$ cat config.mk
export PLATFORM = ihp-sg13g2
export DESIGN_NAME = decode_prefix_sequencer
export DESIGN_NICKNAME = d
export VERILOG_FILES = /design/src/rtl/decode_prefix_sequencer.sv
export SDC_FILE = /design/constraint.sdc
export NUM_CORES = 1
export LEC_CHECK = 0
export ABC_AREA = 0
export BUFFER_PORTS_ARGS = -buffer_cell sg13g2_buf_2
export CORE_MARGIN = 22
export CORE_UTILIZATION = 55
export CTS_CLUSTER_DIAMETER = 50
export DETAILED_ROUTE_END_ITERATION = 10
export PLACE_DENSITY = 0.79
export SYNTH_ARGS = -nofsm -noshare
export SYNTH_HDL_FRONTEND = slang
export SYNTH_SLANG_ARGS = --single-unit
$ cat constraint.sdc
create_clock -name clock_i -period 3.3 [get_ports clock_i]
set_input_delay 0.165 -clock clock_i [delete_from_list [all_inputs] [get_ports clock_i]]
set_output_delay 0.165 -clock clock_i [all_outputs]
set_load 0.01 [all_outputs]
$ cat src/rtl/decode_prefix_sequencer.sv
// Prefix sequencer for the instruction decoder front end.
// Consumes instruction bytes from the prefetch queue, accumulates the legacy
// prefix state (operand/address size, lock, segment override, REP/REPNE) and
// presents the bundle together with the first non-prefix byte to the decoder.
// An instruction carrying more than MAX_PREFIX prefixes is terminated with
// out_error_o set and the overflowing prefix byte reported as the opcode.
//
// Ports
//   clock_i              rising-edge clock
//   reset_i              synchronous active-high reset
//   flush_i              drop the in-progress instruction
//   byte_valid_i/_data_i prefetch queue byte and its valid
//   byte_ready_o         byte accepted this cycle (COLLECT)
//   out_valid_o          bundle available (HOLD)
//   out_ready_i          decoder accepts the bundle
//   out_*_o              registered bundle fields
module decode_prefix_sequencer #(
    parameter int unsigned MAX_PREFIX = 14
) (
    input  logic       clock_i,
    input  logic       reset_i,
    input  logic       flush_i,
    input  logic       byte_valid_i,
    input  logic [7:0] byte_data_i,
    output logic       byte_ready_o,
    output logic       out_valid_o,
    input  logic       out_ready_i,
    output logic [7:0] out_opcode_o,
    output logic       out_address_size_o,
    output logic       out_operand_size_o,
    output logic       out_bus_lock_o,
    output logic [2:0] out_segment_o,
    output logic [1:0] out_rep_o,
    output logic [3:0] out_prefix_count_o,
    output logic       out_error_o
);

    localparam int unsigned CNT_W = 4;
    localparam logic [CNT_W-1:0] CNT_MAX = CNT_W'(MAX_PREFIX);
    localparam logic [CNT_W-1:0] CNT_OVF = CNT_W'(MAX_PREFIX + 1);

    localparam logic [0:0] ST_COLLECT = 1'b0;
    localparam logic [0:0] ST_HOLD    = 1'b1;

    logic [0:0]       state_q, state_d;
    logic             byte_ready_q, byte_ready_d;
    logic             out_valid_q, out_valid_d;
    logic [7:0]       opcode_q, opcode_d;
    logic             asz_q, asz_d;
    logic             osz_q, osz_d;
    logic             lock_q, lock_d;
    logic [2:0]       seg_q, seg_d;
    logic [1:0]       rep_q, rep_d;
    logic [CNT_W-1:0] count_q, count_d;
    logic             error_q, error_d;

    logic       is_prefix;
    logic       is_seg;
    logic [2:0] seg_code;
    logic       is_rep;
    logic [1:0] rep_code;
    logic       is_osz;
    logic       is_asz;
    logic       is_lock;

    logic byte_fire;
    logic out_fire;

    // byte_ready_q is only ever high in COLLECT, so it doubles as the state qualifier.
    assign byte_fire = byte_valid_i & byte_ready_q;
    assign out_fire  = out_valid_q & out_ready_i;

    // Prefix byte classification.
    always_comb begin
        is_prefix = 1'b1;
        is_seg    = 1'b0;
        seg_code  = 3'd0;
        is_rep    = 1'b0;
        rep_code  = 2'b00;
        is_osz    = 1'b0;
        is_asz    = 1'b0;
        is_lock   = 1'b0;
        case (byte_data_i)
            8'h26: begin is_seg = 1'b1; seg_code = 3'd1; end
            8'h2E: begin is_seg = 1'b1; seg_code = 3'd2; end
            8'h36: begin is_seg = 1'b1; seg_code = 3'd3; end
            8'h3E: begin is_seg = 1'b1; seg_code = 3'd4; end
            8'h64: begin is_seg = 1'b1; seg_code = 3'd5; end
            8'h65: begin is_seg = 1'b1; seg_code = 3'd6; end
            8'h66: is_osz  = 1'b1;
            8'h67: is_asz  = 1'b1;
            8'hF0: is_lock = 1'b1;
            8'hF2: begin is_rep = 1'b1; rep_code = 2'b10; end
            8'hF3: begin is_rep = 1'b1; rep_code = 2'b11; end
            default: is_prefix = 1'b0;
        endcase
    end

    // Next-state and bundle update.
    always_comb begin
        state_d  = state_q;
        opcode_d = opcode_q;
        asz_d    = asz_q;
        osz_d    = osz_q;
        lock_d   = lock_q;
        seg_d    = seg_q;
        rep_d    = rep_q;
        count_d  = count_q;
        error_d  = error_q;

        if (flush_i) begin
            state_d  = ST_COLLECT;
            opcode_d = 8'h00;
            asz_d    = 1'b0;
            osz_d    = 1'b0;
            lock_d   = 1'b0;
            seg_d    = 3'd0;
            rep_d    = 2'b00;
            count_d  = '0;
            error_d  = 1'b0;
        end else begin
            case (state_q)
                ST_COLLECT: begin
                    if (byte_fire) begin
                        if (is_prefix && (count_q == CNT_MAX)) begin
                            // One prefix too many: terminate the instruction as an error.
                            opcode_d = byte_data_i;
                            error_d  = 1'b1;
                            count_d  = CNT_OVF;
                            state_d  = ST_HOLD;
                        end else if (is_prefix) begin
                            count_d = count_q + CNT_W'(1);
                            if (is_seg)  seg_d  = seg_code;
                            if (is_rep)  rep_d  = rep_code;
                            if (is_osz)  osz_d  = 1'b1;
                            if (is_asz)  asz_d  = 1'b1;
                            if (is_lock) lock_d = 1'b1;
                        end else begin
                            opcode_d = byte_data_i;
                            state_d  = ST_HOLD;
                        end
                    end
                end
                ST_HOLD: begin
                    if (out_fire) begin
                        state_d  = ST_COLLECT;
                        opcode_d = 8'h00;
                        asz_d    = 1'b0;
                        osz_d    = 1'b0;
                        lock_d   = 1'b0;
                        seg_d    = 3'd0;
                        rep_d    = 2'b00;
                        count_d  = '0;
                        error_d  = 1'b0;
                    end
                end
                default: state_d = ST_COLLECT;
            endcase
        end

        byte_ready_d = (state_d == ST_COLLECT);
        out_valid_d  = (state_d == ST_HOLD);
    end

    // State and output registers; reset overrides flush and both handshakes.
    always_ff @(posedge clock_i) begin
        if (reset_i) begin
            state_q      <= ST_COLLECT;
            byte_ready_q <= 1'b0;
            out_valid_q  <= 1'b0;
            opcode_q     <= 8'h00;
            asz_q        <= 1'b0;
            osz_q        <= 1'b0;
            lock_q       <= 1'b0;
            seg_q        <= 3'd0;
            rep_q        <= 2'b00;
            count_q      <= '0;
            error_q      <= 1'b0;
        end else begin
            state_q      <= state_d;
            byte_ready_q <= byte_ready_d;
            out_valid_q  <= out_valid_d;
            opcode_q     <= opcode_d;
            asz_q        <= asz_d;
            osz_q        <= osz_d;
            lock_q       <= lock_d;
            seg_q        <= seg_d;
            rep_q        <= rep_d;
            count_q      <= count_d;
            error_q      <= error_d;
        end
    end

    assign byte_ready_o       = byte_ready_q;
    assign out_valid_o        = out_valid_q;
    assign out_opcode_o       = opcode_q;
    assign out_address_size_o = asz_q;
    assign out_operand_size_o = osz_q;
    assign out_bus_lock_o     = lock_q;
    assign out_segment_o      = seg_q;
    assign out_rep_o          = rep_q;
    assign out_prefix_count_o = count_q;
    assign out_error_o        = error_q;

endmodule

==> flow_metrics.env, run 1 <==
export IMPL_crit_path_end_kind="flip-flop"
export IMPL_clock_sinks=23
export IMPL_synthCells=149
export IMPL_ys_flop_type="dfrbpq_1"
export IMPL_std_cell_rows=17
export IMPL_hp_class="input pin to flip-flop"
export IMPL_yosysMostFrequentCell="dfrbpq_1"
export IMPL_synthTopCellsByCount="dfrbpq_1 (23), and2_1 (18), mux2_1 (12), nand2_1 (12), nor2_1 (12)"
export IMPL_grt_max_degree=8
export IMPL_layout_nets=226
export IMPL_drive_gt1_frac=0.208
export IMPL_crit_path_start_kind="input pin"
export IMPL_fin_util=0.686
export IMPL_status="finished, final reports clean"
export IMPL_worstPathMaxFanout=7
export IMPL_rsz0062_at_grt="false"
export IMPL_routedWlPerCell_um=22.1
export IMPL_finalSetupTns_ps=0
export IMPL_arrival_ps=1370
export IMPL_tapCellCount=0
export IMPL_grt_use_total=0.0572
export IMPL_die_area_um2=12100
export IMPL_drc=0
export IMPL_clockRootBuffer="buf_2"
export IMPL_h_tree_depth=2
export IMPL_tightest_slew_ps=279
export IMPL_dieWidth_um=110
export IMPL_total_power_mw=0.508
export IMPL_ys_ff_latch=23
export IMPL_setup_viol=0
export IMPL_grt_pass1_wl_um=7630
export IMPL_worst_ep_required_time_ps=3390
export IMPL_ir_drop_uv=1300
export IMPL_criticalPathCategory="input pin to flip-flop"
export IMPL_synth_avg_cell_area_um2=16.1
export IMPL_ys_seq_area_frac=0.470
export IMPL_power_density_nw_per_um2=175
export IMPL_period_share=0.388
export IMPL_synth_area_top_cells="dfrbpq_1 (47%), mux2_1 (9.1%), and2_1 (6.8%)"
export IMPL_clockBufferDepth=2
export IMPL_tritoncts="built"
export IMPL_die_y_um=110
export IMPL_vias=1153
export IMPL_design_core_area_um2=4230
export IMPL_ios=36
export IMPL_syn2layout_area_growth_pct=21.0
export IMPL_drv_cap=0
export IMPL_grt_pass1_vias=1250
export IMPL_numCtsBuffers=5
export IMPL_relSlewSlack=0.889
export IMPL_antenna_found_initial=0
export IMPL_detail_route_antenna_nets=0
export IMPL_fin_skew_ps=4.61
export IMPL_cts_resized=0
export IMPL_holdBufCountCts=0
export IMPL_initial_core_util=0.567
export IMPL_first_pass_iters=4
export IMPL_post_cts_setup_buffers=0
export IMPL_synth_top_area_frac=0.470
export IMPL_fin_crit_ps=1280
export IMPL_gp_congestion=0.518
export IMPL_clk_latency_ps=200
export IMPL_vias_per_cell=5.44
export IMPL_yosys_area_top_type="dfrbpq_1"
export IMPL_syn_cell_area_um2=2400
export IMPL_antenna_cells=0
export IMPL_dp_hpwl_um=3920
export IMPL_hold_worst_slack_ps=158
export IMPL_ys_types=28
export IMPL_drv_fanout=0
export IMPL_yosys_warnings=1
export IMPL_wl_um=4680
export IMPL_gr_total_overflow=0
export IMPL_finalHoldViolCount=0
export IMPL_clkTransAtPathRegs_ps=60
export IMPL_drv_slew=0
export IMPL_p_leak_nw=95.8
export IMPL_port_buffers=35
export IMPL_drt_iter0_markers=57
export IMPL_fmax_mhz=780
==> cells in the final DEF (no fill, tap or decap) <==
| cell type | n |
|---|---|
| a21o_1 | 4 |
| a21oi_1 | 8 |
| a22oi_1 | 1 |
| and2_1 | 18 |
| and4_1 | 2 |
| buf_1 | 6 |
| buf_2 | 40 |
| dfrbpq_1 | 23 |
| inv_1 | 9 |
| mux2_1 | 12 |
| nand2_1 | 12 |
| nand2b_1 | 3 |
| nand2b_2 | 1 |
| nand3_1 | 7 |
| nand3b_1 | 2 |
| nand4_1 | 4 |
| nor2_1 | 12 |
| nor2b_1 | 4 |
| nor3_1 | 3 |
| nor3_2 | 2 |
| nor4_1 | 2 |
| o21ai_1 | 11 |
| or2_1 | 1 |
| or3_2 | 1 |
| or4_1 | 1 |
| tiehi | 23 |
==> per-layer routing <==
metal | wire length, um | part of all wire | global-route usage | vias up
Metal3 | 1970 | 0.42 | 0.0865 | 18
Metal1 | - | - | - | 630
Metal4 | 104 | 0.022 | 0 | 0
Metal5 | 0 | 0 | 0 | -
Metal2 | 2610 | 0.56 | 0.150 | 505
==> flip-flops by register name, indices dropped and copies added, names as in the netlist <==
register / flops
out_error_o: 1
out_opcode_o: 8
out_prefix_count_o: 4
out_segment_o: 3
out_address_size_o: 1
out_bus_lock_o: 1
out_operand_size_o: 1
byte_ready_o: 1
out_valid_o: 1
out_rep_o: 2
==> per-stage QoR <==
step                instance area, um^2  worst slack [ps]  std cells
floorplan                          2550              2160        171
global placement                   2850              1860        206
detailed placement                 2850              1840        206
CTS                                2900              2040        212
global route                       2900              1920        212
finish                             2900              2020        212
==> layout make-up <==
type / count / area [um^2]
fillers: 216 / 1330
tie cells: 23 / 167
flip-flops and latches: 23 / 1130
multi-input cells: 111 / 1150
clock buffers: 5 / 45.4
clock inverters: 1 / 5.44
repair buffers: 41 / 361
inverters: 8 / 43.5
==> critical path, cell delays in order <==
cell	delay, ps
buf_2	70
nand3b_1	210
nor3_2	190
or3_2	180
a21o_1	160
buf_1	190
mux2_1	210
==> cell families (layout without fill, tap and decap cells) <==
kind of cell           after synthesis  after routing  synth area share
buffers and inverters               14             55            0.0470
AND/OR/NAND/NOR                     75             75             0.291
other                                1             23           0.00303
flip-flops                          23             23             0.470
AO/OA/AOI/OAI                       24             24            0.0977
multiplexers                        12             12            0.0909
==> power breakdown <==
group / switching [mW] / internal (mW)
Combinational: 0.0241 / 0.0166
Clock: 0.0576 / 0.0312
Sequential: 0.00148 / 0.377
Total: 0.0832 / 0.425
==> final timing paths <==
| path | from | end | slack (ps) | cells past startpoint |
|---|---|---|---|---|
| max | byte_data_i[7] | out_opcode_o[2]$_SDFFE_PP0P_ | 2020 | 7 |
| max reg2reg | out_valid_o$_SDFF_PP0_ | out_operand_size_o$_SDFFE_PP0P_ | 2090 | 5 |
| min | flush_i | byte_ready_o$_SDFF_PP0_ | 160 | 3 |
| min reg2reg | out_error_o$_SDFFE_PP0P_ | out_error_o$_SDFFE_PP0P_ | 300 | 2 |
Power figures use the tool's default switching activity.
==> inputs of run 2 (changes only) <==
- ABC_AREA: 0 -> 1
- CORE_UTILIZATION: 55 -> 48
- PLACE_DENSITY: 0.79 -> 0.73
- clock period: 3.3 -> 1.1 ns (I/O delays scaled with it)
==> run 2 against run 1 <==
Net effect:
- final area grew 14%
- setup slack got worse by 2000 ps
- count of clock-buffer cells in the layout is the same
- synthesized area fell by 3.6%
- die area grew 6.2%
- wire length rose by 7.5%
- utilization rose by 1.6 points
==> flow_metrics.env, run 2 <==
export IMPL_clk_latency_ps=200
export IMPL_grt_pass1_wl_um=8070
export IMPL_wl_um=5030
export IMPL_place_area_um2=3060
export IMPL_grt_pass1_vias=1345
export IMPL_period_share=0.998
export IMPL_place_ws_ps=-168
export IMPL_grt_use_total=0.0580
export IMPL_ys_ff_latch=23
export IMPL_die_y_um=113
export IMPL_synthMuxAreaShare=0
export IMPL_largest_reg_flops=8
export IMPL_final_cells=275
export IMPL_finalSetupTns_ps=0
export IMPL_yosys_warnings=1
export IMPL_yosysMostFrequentCell="nand2_1"
export IMPL_routed_wl_metal3_um=1930
export IMPL_clkTransAtPathRegs_ps=60
export IMPL_worst_ep_required_time_ps=1190
export IMPL_synth_area_top_cells="dfrbpq_1 (49%), nand2_1 (14%), a21oi_1 (7.5%)"
export IMPL_synth_compound_area_frac=0.105
export IMPL_hp_class="input pin to flip-flop"
export IMPL_initial_core_util=0.491
export IMPL_syn_cell_area_um2=2310
export IMPL_ys_types=22
export IMPL_relSlewSlack=0.899
export IMPL_synth_avg_cell_area_um2=13.9
export IMPL_drv_slew=0
export IMPL_wl_metal2_um=2940
export IMPL_synth_comb_area_leader="simple AND/OR/NAND/NOR gates"
export IMPL_dp_hpwl_um=4060
export IMPL_drc=0
export IMPL_stdcell_area_um2=3300
export IMPL_dieWidth_um=113
export IMPL_dr_wl_metal4_um=159
export IMPL_die_area_um2=12900
export IMPL_h_tree_depth=2
export IMPL_numCtsBuffers=5
export IMPL_arrival_ps=1190
export IMPL_std_cell_rows=18
export IMPL_ios=36
export IMPL_antenna_cells=0
export IMPL_ys_seq_area_frac=0.488
export IMPL_grt_max_degree=9
export IMPL_fin_crit_ps=1100
export IMPL_crit_path_start_kind="input pin"
export IMPL_synth_top_area_frac=0.488
export IMPL_final_common_cell="buf_1"
export IMPL_dp_cells=259
export IMPL_antenna_found_initial=0
export IMPL_status="finished, final reports clean"
export IMPL_layout_nets=289
export IMPL_port_buffers=35
export IMPL_final_cell_mix="buf_1 (43), buf_2 (39), nand2_1 (33)"
export IMPL_clock_sinks=23
export IMPL_hold_worst_slack_ps=33.0
export IMPL_worstPathMaxFanout=4
export IMPL_syn2layout_area_growth_pct=42.9
export IMPL_crit_path_end_kind="flip-flop"
export IMPL_fmax_mhz=911
export IMPL_power_density_nw_per_um2=466
export IMPL_detail_route_antenna_nets=0
export IMPL_gr_total_overflow=0
export IMPL_drt_iter0_markers=91
export IMPL_p_leak_nw=104
export IMPL_design_core_area_um2=4700
export IMPL_synthTopCellsByCount="nand2_1 (43), dfrbpq_1 (23), a21oi_1 (19)"
export IMPL_setup_ws_ps=2.72
export IMPL_gp_congestion=0.517
export IMPL_clockBufferDepth=2
export IMPL_synthCells=166
export IMPL_ir_drop_uv=6340
export IMPL_drv_cap=0
export IMPL_drv_fanout=0
export IMPL_finalHoldViolCount=0
export IMPL_rsz0062_at_grt="true"
export IMPL_tritoncts="built"
export IMPL_tapCellCount=0
export IMPL_routedWlPerCell_um=18.3
export IMPL_setup_viol=0
export IMPL_tightest_slew_ps=254
export IMPL_fin_skew_ps=7.98
export IMPL_drive_gt1_frac=0.265
export IMPL_first_pass_iters=4
export IMPL_synth_xor_area_frac=0
export IMPL_criticalPathCategory="input pin to flip-flop"
export IMPL_vias_per_cell=4.93
export IMPL_clockRootBuffer="buf_2"
export IMPL_ys_flop_type="dfrbpq_1"
export IMPL_synth_simple_area_share=0.349
export IMPL_vias=1357
export IMPL_yosys_area_top_type="dfrbpq_1"
==> run 2: cell count changes after synthesis, sizes merged, moves of 3 or more <==
cell   delta
a21oi    +11
and2     -17
buf       -5
inv      +11
mux2     -12
nand2    +35
nor2      +6
nor2b     +3
o21ai     -6
==> run 2: metal layers <==
| layer | GRT usage | share of wire | vias up |
|---|---|---|---|
| Metal3 | 0.0819 | 0.38 | 34 |
| Metal4 | 0.000772 | 0.032 | 0 |
| Metal2 | 0.160 | 0.58 | 577 |
| Metal5 | 0 | 0 | - |
| Metal1 | - | - | 746 |
==> run 2: layout make-up <==
class | instances | area [um^2]
Fill cell | 239 | 1400
Sequential cell | 23 | 1130
Multi-Input combinational cell | 122 | 1110
Timing Repair Buffer | 82 | 722
Tie cell | 23 | 167
Inverter | 19 | 123
Clock buffer | 5 | 45.4
Clock inverter | 1 | 5.44
==> run 2: power by group <==
part           switching, mW  internal (mW)
Clock                  0.168         0.0937
Combinational         0.0796         0.0612
Sequential           0.00369           1.13
Total                  0.252           1.29
==> run 2: stage by stage <==
stage | util | total power, mW
floorplan | - | 1.21
global placement | 0.652 | 1.27
detailed placement | 0.652 | 1.28
CTS | 0.666 | 1.53
global route | 0.702 | 1.60
finish | 0.702 | 1.54
==> run 2: cell families (layout without fill, tap and decap cells) <==
family	Yosys count	count (layout)
other	1	23
AOI/OAI and AO/OA	26	26
and+or+nand+nor	96	96
DFF	23	23
buffers and inverters	20	107
==> run 2: worst paths after layout <==
path	start	endpoint	slack (ps)	cells past startpoint
worst max-delay path	byte_data_i[6]	out_segment_o[1]$_SDFFE_PP0P_	3	13
worst min register to register	out_rep_o[1]$_SDFFE_PP0P_	out_rep_o[1]$_SDFFE_PP0P_	300	2
worst max register to register	out_prefix_count_o[0]$_SDFFE_PP0P_	out_rep_o[0]$_SDFFE_PP0P_	70	8
worst min-delay path	flush_i	byte_ready_o$_SDFF_PP0_	30	3
==> run 2: critical path, stage by stage <==
cell and delay, ps:
buf_2 70, nand2b_2 100, nor2_2 60, nand2_2 50
nand2_1 90, nor2_2 80, nand3_1 160, buf_1 120
nand2_2 50, nand3_1 140, buf_1 110, nor2b_1 60
nor2_1 40
==> run 2: timing repair <==
action / 4_1_cts / 5_1_grt
endpoints found under the setup margin: 0 / 17
hold endpoints to repair: 1 / 0
gates resized for setup: 0 / 20
setup buffers: 0 / 9
hold buffers: 1 / 0
==> inputs of run 3 (changes only) <==
- CORE_MARGIN: 22 -> default
- SLEW_MARGIN: default -> 20
==> run 3 against run 2 <==
Net effect:
- the run now ends with negative setup slack unresolved
- register-to-register slack lost 40 ps
- wire length decreased by 2.1%
- via count up 2.0%
- sequential power about the same
- critical path depth increased by 2
- count of clock-buffer cells in the layout unchanged
- clock skew is 0.88 ps lower
- final area is 1.8% lower
- utilization up 3.3 points
- combinational power decreased by 13%
- flip-flop and latch count unchanged
- largest cell class unchanged
==> flow_metrics.env, run 3 (synthesis results as in run 2) <==
export IMPL_stdcell_area_um2=3240
export IMPL_wl_um=4930
export IMPL_first_pass_iters=4
export IMPL_setup_ws_ps=-6.10
export IMPL_relSlewSlack=0.903
export IMPL_reg2reg_setup_slack_ps=30
export IMPL_r2r_cells=9
export IMPL_dp_hpwl_um=4050
export IMPL_worstPathMaxFanout=4
export IMPL_gr_total_overflow=0
export IMPL_critical_path_buf_inv_count=4
export IMPL_grt_pass1_vias=1385
export IMPL_antenna_found_initial=0
export IMPL_final_cell_mix="buf_2 (43), nand2_1 (41), buf_1 (41)"
export IMPL_drv_fanout=0
export IMPL_dieWidth_um=104
export IMPL_crit_path_end_kind="flip-flop"
export IMPL_routedWlPerCell_um=17.9
export IMPL_gp_congestion=0.488
export IMPL_vias=1384
export IMPL_setup_viol=1
export IMPL_clockRootBuffer="buf_2"
export IMPL_antenna_cells=0
export IMPL_largest_reg_flops=8
export IMPL_final_cells=275
export IMPL_hp_start="flush_i"
export IMPL_critPathTopFamily="simple AND/OR/NAND/NOR gates"
export IMPL_violations="negative setup slack"
export IMPL_r2r_end="out_segment_o[1]$_SDFFE_PP0P_"
export IMPL_fin_util=0.735
export IMPL_finalHoldViolCount=0
export IMPL_vias_per_cell=5.03
export IMPL_crit_path_start_kind="input pin"
export IMPL_port_buffers=35
export IMPL_crit_path_top_delay_cell="nand3_1"
export IMPL_hold_worst_slack_ps=40.1
export IMPL_min_path_cells=3
export IMPL_clk_latency_ps=200
export IMPL_drt_iter0_markers=101
export IMPL_initial_core_util=0.524
export IMPL_total_power_mw=1.52
export IMPL_grt_use_total=0.0671
export IMPL_power_density_nw_per_um2=469
export IMPL_tapCellCount=0
export IMPL_drv_slew=0
export IMPL_arrival_ps=1190
export IMPL_worst_ep_required_time_ps=1180
export IMPL_fin_crit_ps=1110
export IMPL_status="complete, but fails checks"
export IMPL_syn2layout_area_growth_pct=40.4
export IMPL_path_cells="buf_2 -> inv_4 -> nand2_2 -> nor2_2 -> nand3_1 -> nand2_1 -> nor2_2 -> nand3_1 -> nand2_2 -> nand2_2 -> nand3_1 -> buf_4 -> buf_2 -> nor2b_1 -> nor2_2"
export IMPL_std_cell_rows=17
export IMPL_criticalPathCategory="input pin to flip-flop"
export IMPL_clock_sinks=23
export IMPL_grt_pass1_wl_um=8210
export IMPL_h_tree_depth=2
export IMPL_design_core_area_um2=4410
export IMPL_tritoncts="built"
export IMPL_fin_skew_ps=7.10
export IMPL_clockBufferDepth=2
export IMPL_place_area_um2=3060
export IMPL_die_area_um2=10900
export IMPL_cp_slowest_stage_delay_ps=140
export IMPL_die_y_um=104
export IMPL_clkTransAtPathRegs_ps=60
export IMPL_rsz0062_at_grt="true"
export IMPL_period_share=1.01
export IMPL_fmax_mhz=904
export IMPL_dp_cells=259
export IMPL_final_common_cell="buf_2"
export IMPL_finalSetupTns_ps=-6.10
export IMPL_hp_class="input pin to flip-flop"
export IMPL_p_leak_nw=86.5
export IMPL_nFillCells=228
export IMPL_drive_gt1_frac=0.265
export IMPL_ir_drop_uv=6030
export IMPL_tightest_slew_ps=242
export IMPL_place_ws_ps=-198
export IMPL_min_to="byte_ready_o$_SDFF_PP0_"
export IMPL_numCtsBuffers=5
export IMPL_layout_nets=289
export IMPL_ios=36
export IMPL_rr_startpoint="out_valid_o$_SDFF_PP0_"
export IMPL_drc=0
export IMPL_detail_route_antenna_nets=0
export IMPL_grt_max_degree=9
export IMPL_drv_cap=0
[run 3: cell count changes in the layout (fill, tap and decap cells not counted), moves of 3 or more]
cell	previous run	this run
buf_2	39	43
inv_2	2	5
nand2_2	14	6
nand2_1	33	41
dfrbpq_1	23	19
buf_8	3	0
dfrbpq_2	0	4
[run 3: worst register-to-register path, delay by kind of cell, from the launching register on]
kind / cells / stage delay, ps
flip-flops: 1 / 230
buffers and inverters: 3 / 240
AND/OR/NAND/NOR: 6 / 500
[run 3: repair_timing]
item,in CTS,in global routing
pin swaps,0,9
gates resized for setup,0,16
hold buffers,1,0
setup buffers,1,8
endpoints found under the setup margin,1,8
hold endpoints to repair,1,0
[run 3: worst max path at each step]
stage	from	end	slack (ps)	cells after the start
detailed placement	byte_data_i[3]	out_segment_o[1]$_SDFFE_PP0P_	-200	14
finish	byte_data_i[4]	out_segment_o[1]$_SDFFE_PP0P_	-6	15
global route	byte_data_i[4]	out_segment_o[1]$_SDFFE_PP0P_	-120	15
CTS	out_prefix_count_o[2]$_SDFFE_PP0P_	out_segment_o[1]$_SDFFE_PP0P_	10	7
global placement	byte_data_i[6]	out_segment_o[1]$_SDFFE_PP0P_	-100	12
floorplan	out_valid_o$_SDFF_PP0_	out_segment_o[1]$_SDFFE_PP0P_	70	8
[run 3: area by class of cell]
type	count	area [um^2]	share of cell area
clock buffers	5	45.4	0.0140
clock inverters	1	5.44	0.00168
inverters	19	123	0.0381
multi-input cells	122	1080	0.333
flip-flops and latches	23	1130	0.350
tie cells	23	167	0.0515
repair buffers	82	688	0.212
[run 3: routing by layer]
layer	GRT usage	up-vias	wire, um
Metal1	-	751	-
Metal2	0.183	588	2860
Metal3	0.0948	45	1870
Metal4	0.00269	0	200
Metal5	0	-	0
[run 3: power breakdown]
part           total, mW  internal (mW)  switching (mW)
Sequential          1.14           1.13         0.00368
Clock              0.259         0.0937           0.166
Combinational      0.123         0.0493          0.0740
